[src/rtl/global_mem_arbiter_pkg.sv]
// Shared types and widths for the global memory arbiter.
package global_mem_arbiter_pkg;

    localparam int unsigned addr_width = 32;
    localparam int unsigned data_width = 32;

    typedef enum logic [1:0] {
        IDLE,
        ISSUE,
        WAIT
    } arb_state_e;

    // One latched request per core; valid doubles as the core's busy flag.
    typedef struct packed {
        logic                  valid;
        logic                  is_wr;
        logic [addr_width-1:0] addr;
        logic [data_width-1:0] wr_data;
    } mem_req_slot_t;

endpackage

[src/rtl/global_mem_arbiter_rr_arbiter.sv]
// Combinational round-robin picker: first pending index after last_grant, wrapping.
module global_mem_arbiter_rr_arbiter
    import global_mem_arbiter_pkg::*;
#(
    parameter int unsigned NUM_CORES = 4,
    parameter int unsigned IdxW      = (NUM_CORES > 1) ? $clog2(NUM_CORES) : 1
) (
    input  logic [NUM_CORES-1:0] pending_i,
    input  logic [IdxW-1:0]      last_grant_i,
    output logic [IdxW-1:0]      grant_o,
    output logic                 any_valid_o
);

    // Lowest pending index is the wrap-around fallback; the lowest pending index
    // above last_grant overrides it when one exists.
    always_comb begin
        grant_o     = '0;
        any_valid_o = 1'b0;
        for (int i = NUM_CORES - 1; i >= 0; i--) begin
            if (pending_i[i]) begin
                grant_o     = IdxW'(i);
                any_valid_o = 1'b1;
            end
        end
        for (int i = NUM_CORES - 1; i >= 0; i--) begin
            if (pending_i[i] && (i > int'(last_grant_i))) begin
                grant_o = IdxW'(i);
            end
        end
    end

endmodule

[src/rtl/global_mem_arbiter.sv]
// Shares one global_mem_controller core port among NUM_CORES cores, one request at a time.
module global_mem_arbiter
    import global_mem_arbiter_pkg::*;
#(
    parameter int unsigned NUM_CORES  = 4,
    parameter int unsigned addr_width = global_mem_arbiter_pkg::addr_width,
    parameter int unsigned data_width = global_mem_arbiter_pkg::data_width
) (
    input  logic                            clk,
    input  logic                            rst,
    input  logic [NUM_CORES-1:0]            core_rd_req,
    input  logic [NUM_CORES-1:0]            core_wr_req,
    input  logic [NUM_CORES*addr_width-1:0] core_addr,
    input  logic [NUM_CORES*data_width-1:0] core_wr_data,
    output logic [data_width-1:0]           core_rd_data,
    output logic [NUM_CORES-1:0]            core_busy,
    output logic [NUM_CORES-1:0]            core_ack,
    output logic [addr_width-1:0]           mem_addr,
    output logic                            mem_rd_req,
    output logic                            mem_wr_req,
    output logic [data_width-1:0]           mem_wr_data,
    input  logic [data_width-1:0]           mem_rd_data,
    input  logic                            mem_busy,
    input  logic                            mem_ack
);

    localparam int unsigned IdxW = (NUM_CORES > 1) ? $clog2(NUM_CORES) : 1;

    arb_state_e            state_q, state_d;
    mem_req_slot_t         slots_q [NUM_CORES];
    mem_req_slot_t         slots_d [NUM_CORES];
    logic [IdxW-1:0]       grant_q, grant_d;
    logic [IdxW-1:0]       last_grant_q, last_grant_d;
    logic [NUM_CORES-1:0]  core_ack_q, core_ack_d;
    logic [data_width-1:0] rd_data_q, rd_data_d;
    logic [addr_width-1:0] mem_addr_q, mem_addr_d;
    logic [data_width-1:0] mem_wr_data_q, mem_wr_data_d;
    logic                  mem_rd_req_q, mem_rd_req_d;
    logic                  mem_wr_req_q, mem_wr_req_d;
    logic [NUM_CORES-1:0]  pending;
    logic [IdxW-1:0]       arb_grant;
    logic                  arb_valid;

    // Pending vector seen by the arbiter is simply the slot valid bits.
    always_comb begin
        pending = '0;
        for (int i = 0; i < NUM_CORES; i++) begin
            pending[i] = slots_q[i].valid;
        end
    end

    global_mem_arbiter_rr_arbiter #(
        .NUM_CORES (NUM_CORES),
        .IdxW      (IdxW)
    ) u_rr_arbiter (
        .pending_i    (pending),
        .last_grant_i (last_grant_q),
        .grant_o      (arb_grant),
        .any_valid_o  (arb_valid)
    );

    // Slot capture plus the IDLE/ISSUE/WAIT sequencer. The mem req is decided one
    // cycle ahead so the registered pulse lands in the first ISSUE cycle.
    always_comb begin
        state_d       = state_q;
        slots_d       = slots_q;
        grant_d       = grant_q;
        last_grant_d  = last_grant_q;
        core_ack_d    = '0;
        rd_data_d     = rd_data_q;
        mem_addr_d    = mem_addr_q;
        mem_wr_data_d = mem_wr_data_q;
        mem_rd_req_d  = 1'b0;
        mem_wr_req_d  = 1'b0;

        // Capture never collides with the slot being retired: that one is still valid.
        for (int i = 0; i < NUM_CORES; i++) begin
            if ((core_rd_req[i] || core_wr_req[i]) && !slots_q[i].valid) begin
                slots_d[i].valid   = 1'b1;
                slots_d[i].is_wr   = core_wr_req[i];  // rd+wr together resolves to write
                slots_d[i].addr    = core_addr[i*addr_width +: addr_width];
                slots_d[i].wr_data = core_wr_data[i*data_width +: data_width];
            end
        end

        unique case (state_q)
            IDLE: begin
                if (arb_valid) begin
                    grant_d       = arb_grant;
                    mem_addr_d    = slots_q[arb_grant].addr;
                    mem_wr_data_d = slots_q[arb_grant].wr_data;
                    mem_rd_req_d  = !mem_busy && !slots_q[arb_grant].is_wr;
                    mem_wr_req_d  = !mem_busy && slots_q[arb_grant].is_wr;
                    state_d       = ISSUE;
                end
            end
            ISSUE: begin
                if (mem_rd_req_q || mem_wr_req_q) begin
                    state_d = WAIT;
                end else if (!mem_busy) begin
                    mem_rd_req_d = !slots_q[grant_q].is_wr;
                    mem_wr_req_d = slots_q[grant_q].is_wr;
                end
            end
            WAIT: begin
                if (mem_ack) begin
                    core_ack_d[grant_q]    = 1'b1;
                    slots_d[grant_q].valid = 1'b0;
                    if (!slots_q[grant_q].is_wr) begin
                        rd_data_d = mem_rd_data;
                    end
                    last_grant_d = grant_q;
                    state_d      = IDLE;
                end
            end
            default: state_d = IDLE;
        endcase
    end

    // State and registered outputs; last_grant resets to the top index so core 0 wins first.
    always_ff @(posedge clk or negedge rst) begin
        if (!rst) begin
            state_q       <= IDLE;
            grant_q       <= '0;
            last_grant_q  <= IdxW'(NUM_CORES - 1);
            core_ack_q    <= '0;
            rd_data_q     <= '0;
            mem_addr_q    <= '0;
            mem_wr_data_q <= '0;
            mem_rd_req_q  <= 1'b0;
            mem_wr_req_q  <= 1'b0;
            for (int i = 0; i < NUM_CORES; i++) begin
                slots_q[i] <= '0;
            end
        end else begin
            state_q       <= state_d;
            grant_q       <= grant_d;
            last_grant_q  <= last_grant_d;
            core_ack_q    <= core_ack_d;
            rd_data_q     <= rd_data_d;
            mem_addr_q    <= mem_addr_d;
            mem_wr_data_q <= mem_wr_data_d;
            mem_rd_req_q  <= mem_rd_req_d;
            mem_wr_req_q  <= mem_wr_req_d;
            slots_q       <= slots_d;
        end
    end

    assign core_rd_data = rd_data_q;
    assign core_busy    = pending;
    assign core_ack     = core_ack_q;
    assign mem_addr     = mem_addr_q;
    assign mem_wr_data  = mem_wr_data_q;
    assign mem_rd_req   = mem_rd_req_q;
    assign mem_wr_req   = mem_wr_req_q;

    // Protocol misuse is tolerated by the datapath but reported in simulation.
    a_req_while_busy: assert property (@(posedge clk) disable iff (!rst)
        ((core_rd_req | core_wr_req) & pending) == '0)
        else $warning("request on busy core ignored");
    a_rd_and_wr: assert property (@(posedge clk) disable iff (!rst)
        (core_rd_req & core_wr_req) == '0)
        else $warning("simultaneous rd and wr request treated as write");
    a_stray_ack: assert property (@(posedge clk) disable iff (!rst)
        mem_ack |-> (state_q == WAIT))
        else $warning("mem_ack outside WAIT ignored");

endmodule

[config.mk]
export PLATFORM = asap7
export DESIGN_NAME = global_mem_arbiter
export DESIGN_NICKNAME = d
export VERILOG_FILES = /design/src/rtl/global_mem_arbiter_pkg.sv /design/src/rtl/global_mem_arbiter_rr_arbiter.sv /design/src/rtl/global_mem_arbiter.sv
export SDC_FILE = /design/constraint.sdc
export NUM_CORES = 1
export LEC_CHECK = 0
export BUFFER_PORTS_ARGS = -buffer_cell BUFx3_ASAP7_75t_R
export CORE_MARGIN = 1
export CORE_UTILIZATION = 57
export CORNER = BC
export CTS_CLUSTER_SIZE = 12
export DETAILED_ROUTE_END_ITERATION = 16
export HOLD_SLACK_MARGIN = 15.0
export PLACE_DENSITY_LB_ADDON = 0.3
export SLEW_MARGIN = 15
export SYNTH_ARGS = -nofsm -noshare
export SYNTH_HDL_FRONTEND = slang
export SYNTH_SLANG_ARGS = --single-unit
[constraint.sdc]
# times in ps, capacitances in fF
create_clock -name clk -period 260 [get_ports clk]
set_clock_uncertainty 5 [all_clocks]
set_input_delay 52 -clock clk [delete_from_list [all_inputs] [get_ports clk]]
set_output_delay 52 -clock clk [all_outputs]
set_load 1 [all_outputs]
==> results of run 1 <==
==> state kept, by name, summed over array words and instances, names as in the netlist <==
signal	cells
slots_q	260
mem_rd_req	1
mem_wr_req	1
core_busy	4
core_ack	4
last_grant_q	2
mem_addr	32
mem_wr_data	32
state_q	2
grant_q	2
core_rd_data	32
==> how the worst max path moves through the flow <==
stage / startpoint / to / slack [ps] / cells after the start
6_report: core_busy[0] / mem_addr[23] / 3 / 7
5_1_grt: core_busy[1] / mem_addr[19] / 2 / 8
4_1_cts: core_busy[2] / mem_addr[11] / 7 / 7
3_5_place_dp: core_busy[2] / mem_addr[6] / 14 / 7
3_3_place_gp: core_busy[2] / mem_addr[11] / 19 / 7
2_1_floorplan: core_busy[1] / mem_addr[0] / 41 / 7
==> cell usage in the layout (no fill, tap or decap), types with 4 or more instances in the layout <==
master / Yosys / routed
AND2x2_ASAP7_75t_R: 254 / 254
AND3x1_ASAP7_75t_R: 133 / 133
AO21x1_ASAP7_75t_R: 286 / 286
AOI221x1_ASAP7_75t_R: 68 / 68
BUFx16f_ASAP7_75t_R: 0 / 32
BUFx2_ASAP7_75t_R: 102 / 739
BUFx3_ASAP7_75t_R: 20 / 435
BUFx6f_ASAP7_75t_R: 9 / 31
BUFx8_ASAP7_75t_R: 0 / 6
DFFASRHQNx1_ASAP7_75t_R: 372 / 372
INVx1_ASAP7_75t_R: 241 / 241
NAND2x1_ASAP7_75t_R: 75 / 75
NOR2x1_ASAP7_75t_R: 167 / 166
OA211x2_ASAP7_75t_R: 4 / 4
OA21x2_ASAP7_75t_R: 17 / 17
OA31x2_ASAP7_75t_R: 64 / 64
OR2x2_ASAP7_75t_R: 7 / 7
OR3x1_ASAP7_75t_R: 6 / 6
TIEHIx1_ASAP7_75t_R: 1 / 372
==> layer usage <==
layer	GRT usage	vias up	part of all wire
M7	0	-	0.00022
M6	0	2	0.0012
M5	0.0392	10	0.036
M4	0.0769	313	0.18
M3	0.324	2812	0.46
M2	0.423	13135	0.32
M1	-	8589	-
==> cells by family (layout without fill, tap and decap cells) <==
group / Yosys count / in the layout / synth area share
and+or+nand+nor: 645 / 645 / 0.204
AOI/OAI and AO/OA: 455 / 455 / 0.207
buffers and inverters: 385 / 1489 / 0.0809
DFF: 372 / 372 / 0.509
other: 1 / 372 / 0.000158
==> per-stage QoR <==
step / worst slack [ps] / cell area (um2) / power (uW) / cells
2_1_floorplan: 41.4 / 294 / 9210 / 2229
3_3_place_gp: 18.9 / 330 / 10400 / 2712
3_5_place_dp: 13.9 / 330 / 10500 / 2712
4_1_cts: 7.41 / 381 / 13200 / 3300
5_1_grt: 1.89 / 395 / 13800 / 3495
6_report: 2.82 / 395 / 13500 / 3495
==> final cells by class <==
| type | instances | area, um2 | area share |
|---|---|---|---|
| tie cells | 372 | 16.3 | 0.0412 |
| inverters | 244 | 10.8 | 0.0272 |
| well taps | 162 | 4.72 | 0.0120 |
| repair buffers | 1208 | 97.3 | 0.246 |
| multi-input cells | 1100 | 114 | 0.289 |
| flip-flops and latches | 372 | 141 | 0.357 |
| clock buffers | 37 | 11.1 | 0.0282 |
==> power breakdown <==
part | total, uW | switching [uW] | internal, uW
clock | 2020 | 822 | 1200
sequential | 4750 | 898 | 3850
combinational | 6720 | 3180 | 3540
total | 13500 | 4900 | 8590
==> critical path, stage by stage (launching register included) <==
cell and delay, ps:
DFFASRHQNx1_ASAP7_75t_R 59, AND4x1_ASAP7_75t_R 35, NOR2x2_ASAP7_75t_R 13, BUFx6f_ASAP7_75t_R 18
BUFx10_ASAP7_75t_R 24, AND2x2_ASAP7_75t_R 26, AOI221x1_ASAP7_75t_R 15, OA31x2_ASAP7_75t_R 28
==> timing repair <==
action,in CTS,in global routing
endpoints found under the hold margin,351,110
setup buffers,0,7
setup endpoints to repair,0,35
gates resized for setup,0,1
hold buffers,551,188
==> impl_metrics.json, run 1 <==
{
  "run_status": "complete, no violations",
  "reg2reg_depth": 7,
  "drive_gt1_frac": 0.480,
  "setup_repair_after_global_routing_missed_its_margin": "true",
  "worst_setup_path_end_kind": "flop",
  "wl_m3_um": 4120,
  "syn_area_per_cell_um2": 0.149,
  "fillerInstances": 1880,
  "totalWireLength_um": 8910,
  "m4_wirelength_um": 1600,
  "achievable-frequency_ghz": 3.89,
  "worst-endpoint-arrival_ps": 303,
  "seq_area_frac_synth": 0.509,
  "utilization": 0.822,
  "initialDrtViolationCount": 766,
  "start_kind": "flop",
  "num_vias": 24861,
  "ys_async_sr_fraction": 1.00,
  "antenna-diode-count": 0,
  "ys_ff_latch": 372,
  "post-route-drc-count": 0,
  "floorplan.die.height_um": 24.1,
  "worst_ir_drop_vdd_v": 0.0203,
  "floorplan.io_pins": 406,
  "timing.reg2reg.setup_slack_ps": 3,
  "netlist-cell-type-count": 31,
  "count_of_maximum_capacitance_violations": 0,
  "first_global_vias": 21427,
  "min_period_ps": 257,
  "power.density_cell_area_nw_per_um2": 34100,
  "cts_tree": "done",
  "final.period_utilization": 0.989,
  "ys_warn_count": 1,
  "final_max_slew_viol_count": 0,
  "worstReg2RegStart": "core_busy[0]",
  "min_from": "core_wr_data[18]",
  "r2r_end": "mem_addr[23]",
  "clock_tree.htree_level_count": 2,
  "design.die.area_um2": 579,
  "coreArea_um2": 481,
  "post-dp-hpwl_um": 5640,
  "floorplan.rows": 81,
  "yosys.area.top_type": "DFFASRHQNx1_ASAP7_75t_R",
  "ant_nets": 0,
  "die_w_um": 24.1,
  "post_synth_main_area_contributors": "DFFASRHQNx1_ASAP7_75t_R (51%), AO21x1_ASAP7_75t_R (9.0%), AND2x2_ASAP7_75t_R (8.0%)",
  "track_usage": 0.173,
  "setup-tns-final_ps": 0,
  "detailedRoute.firstPassIterationCount": 4,
  "ys_dominant_reg_cell": "DFFASRHQNx1_ASAP7_75t_R",
  "yosysMostFrequentCell": "DFFASRHQNx1_ASAP7_75t_R",
  "clock-sinks": 372,
  "routabilityCongestion": 0.623,
  "hold-path-endpoint": "slots_q[216]",
  "post_synth_instance_area_um2": 277,
  "critPathKind": "reg2reg",
  "synth_top_area_frac": 0.509,
  "clk_buf_depth": 3,
  "final_nets": 3634,
  "clk_root_buffer_cell": "BUFx8_ASAP7_75t_R",
  "wirelength_m2_um": 2860,
  "worst_slew_pin_slew_ps": 179,
  "grt_start_max_net_pins": 61,
  "clk_transition_reported_paths_ps": 9,
  "routedWlPerCell_um": 2.55,
  "clock_latency_ps": 69,
  "synth_common_cells": "DFFASRHQNx1_ASAP7_75t_R (372), AO21x1_ASAP7_75t_R (286), AND2x2_ASAP7_75t_R (254), INVx1_ASAP7_75t_R (241), NOR2x1_ASAP7_75t_R (167)",
  "synthToLayoutAreaGrowth_pct": 42.5,
  "worst_hold_path_type": "in2reg",
  "hold_slack_ps": 17.1,
  "setup_viol_count_final": 0,
  "timing_hold_violations_final": 0,
  "io_buffer_count": 405,
  "syn_inst": 1858,
  "overflow": 0,
  "vias_per_cell": 7.11,
  "initial_utilization": 0.577,
  "tritoncts.num_buffers": 36,
  "critPathMaxFanout": 55,
  "wire_length_of_the_first_global_routing_pass_um": 12600,
  "timing.slew.headroom": 0.440,
  "worst-endpoint-required_ps": 306,
  "total_leakage_power_uw": 0.201,
  "timing.hold.worst_path_depth": 4
}
No activity file was read; power rests on OpenSTA's default activity.
==> inputs of run 2 (changes only) <==
Settings changed: CORE_UTILIZATION 57 to 50.
==> run 2 against run 1 <==
Compared with the run above: the flow now finishes with violations (negative setup slack); first-iteration DRC count down 7.6%; flip-flop and latch count unchanged; critical endpoint is now mem_addr[8]; largest power group unchanged; clock power about the same; count of clock-buffer cells in the layout unchanged; critical path type unchanged.
==> impl_metrics.json, run 2 (synthesis results as in run 1) <==
{
  "clock_tree.htree_level_count": 2,
  "mostFrequentLayoutCell": "BUFx2_ASAP7_75t_R",
  "worst_hold_path_type": "in2reg",
  "wire_length_of_the_first_global_routing_pass_um": 11900,
  "power_uw": 13400,
  "detailedRoute.firstPassIterationCount": 4,
  "worst_slew_pin_slew_ps": 220,
  "hold_slack_ps": 18.5,
  "postLayoutSetupSlackWorst_ps": -14.8,
  "clockPowerShare": 0.150,
  "grt_start_max_net_pins": 89,
  "routedWlPerCell_um": 2.35,
  "power_switching_uw": 4810,
  "setup_repair_after_global_routing_missed_its_margin": "true",
  "achievable-frequency_ghz": 3.64,
  "share_seq_of_total_power": 0.347,
  "synthToLayoutAreaGrowth_pct": 43.3,
  "initialDrtViolationCount": 708,
  "first_global_vias": 21107,
  "tritoncts.num_buffers": 36,
  "final_max_slew_viol_count": 0,
  "post-route-drc-count": 0,
  "clk_root_buffer_cell": "BUFx8_ASAP7_75t_R",
  "final_cell_count_no_fill": 3523,
  "placed_cells_incl_taps": 2724,
  "final_nets": 3652,
  "worst-endpoint-required_ps": 305,
  "power.share.combinational": 0.503,
  "routabilityCongestion": 0.658,
  "total_leakage_power_uw": 0.202,
  "top_register": "slots_q",
  "most-common-layout-cells": "BUFx2_ASAP7_75t_R (755), BUFx3_ASAP7_75t_R (441), DFFASRHQNx1_ASAP7_75t_R (372), TIEHIx1_ASAP7_75t_R (372), AO21x1_ASAP7_75t_R (286)",
  "floorplan.io_pins": 406,
  "floorplan.die.height_um": 25.5,
  "cp_slowest_cell": "DFFASRHQNx1_ASAP7_75t_R",
  "failing_checks": "negative setup slack",
  "clk_transition_reported_paths_ps": 10,
  "totalWireLength_um": 8280,
  "overflow": 0,
  "initial_utilization": 0.508,
  "worst-endpoint-arrival_ps": 320,
  "cell_internal_pwr_uw": 8600,
  "antenna-diode-count": 0,
  "start_kind": "flop",
  "design.die.area_um2": 653,
  "worst_setup_path_end_kind": "flop",
  "ant_nets": 0,
  "track_usage": 0.146,
  "floorplan.rows": 86,
  "power.density_cell_area_nw_per_um2": 33800,
  "switching_share_of_power": 0.359,
  "cts_tree": "done",
  "worst_path_largest_cell_delay_ps": 46,
  "run_status": "finished with violations",
  "critPathKind": "reg2reg",
  "num_vias": 24128,
  "critPathMaxFanout": 88,
  "fillerInstances": 2459,
  "vias_per_cell": 6.85,
  "count_of_maximum_capacitance_violations": 0,
  "worst_ir_drop_vdd_v": 0.0136,
  "final.period_utilization": 1.06,
  "post-dp-hpwl_um": 5550,
  "critical_path.cell_chain": "BUFx3 > AND4x1 > NOR2x2 > BUFx24 > AND2x4 > AOI221x1 > OA31x2",
  "critPathTopFamily": "simple AND/OR/NAND/NOR gates",
  "coreArea_um2": 545,
  "clk_buf_depth": 3,
  "cp_num_buf_inv": 2,
  "timing_hold_violations_final": 0,
  "largest_reg_flops": 260,
  "clock_latency_ps": 68,
  "die_w_um": 25.5,
  "clock-sinks": 372,
  "min_period_ps": 275,
  "io_buffer_count": 405,
  "setup_viol_count_final": 21,
  "timing.slew.headroom": 0.313,
  "drive_gt1_frac": 0.483
}
## run 2: area by class of cell
| cell class | instances | area (um2) | area share |
|---|---|---|---|
| Tap cell | 172 | 5.02 | 0.0126 |
| Tie cell | 372 | 16.3 | 0.0410 |
| Timing Repair Buffer | 1226 | 98.9 | 0.249 |
| Inverter | 244 | 10.8 | 0.0271 |
| Clock buffer | 37 | 11.1 | 0.0280 |
| Sequential cell | 372 | 141 | 0.355 |
| Multi-Input combinational cell | 1100 | 114 | 0.287 |
## run 2: worst min-delay path: cells and delay by family
kind	cells	cell delay [ps]
AND/OR/NAND/NOR	2	28
buffers and inverters	2	23
## run 2: worst paths after layout
check,end,depth (start not counted),start,slack (ps)
max,mem_addr[8],7,core_busy[1],-15
min,core_ack[3],4,mem_ack,18
min in group asynchronous,slots_q[23],4,rst,26
min reg2reg,slots_q[201],2,slots_q[201],43
max reg2reg,mem_addr[8],7,core_busy[1],-15
max in group asynchronous,slots_q[22],5,rst,126
## run 2: power groups by stage
stage          logic, uW  clock network [uW]  registers (uW)
2_1_floorplan       4750                   0            4450
3_3_place_gp        5800                   0            4640
3_5_place_dp        5870                   0            4650
4_1_cts             6560                2020            4620
5_1_grt             6990                2090            4690
6_report            6740                2020            4650
## run 2: metrics by stage
stage	setup TNS [ps]	util	setup slack, ps	instance area, um2
after floorplan	0	-	41.4	294
after global placement	0	0.606	18.9	330
after detailed placement	0	0.606	15.0	330
after CTS	0	0.700	9.54	382
after global routing	-279	0.728	-20.2	397
final	-161	0.728	-14.8	397
## run 2: timing repair
item | in CTS | in global routing
hold endpoints to repair | 366 | 109
endpoints found under the setup margin | 0 | 28
hold buffers | 554 | 201
setup buffers | 0 | 7
resized for setup | 0 | 2
## run 2: layer usage
| metal | track usage | vias up | wire, um |
|---|---|---|---|
| M7 | 0.00172 | - | 10 |
| M4 | 0.0502 | 327 | 1320 |
| M2 | 0.371 | 12900 | 2900 |
| M5 | 0.0337 | 6 | 340 |
| M6 | 0 | 4 | 1 |
| M3 | 0.269 | 2266 | 3700 |
| M1 | - | 8625 | - |
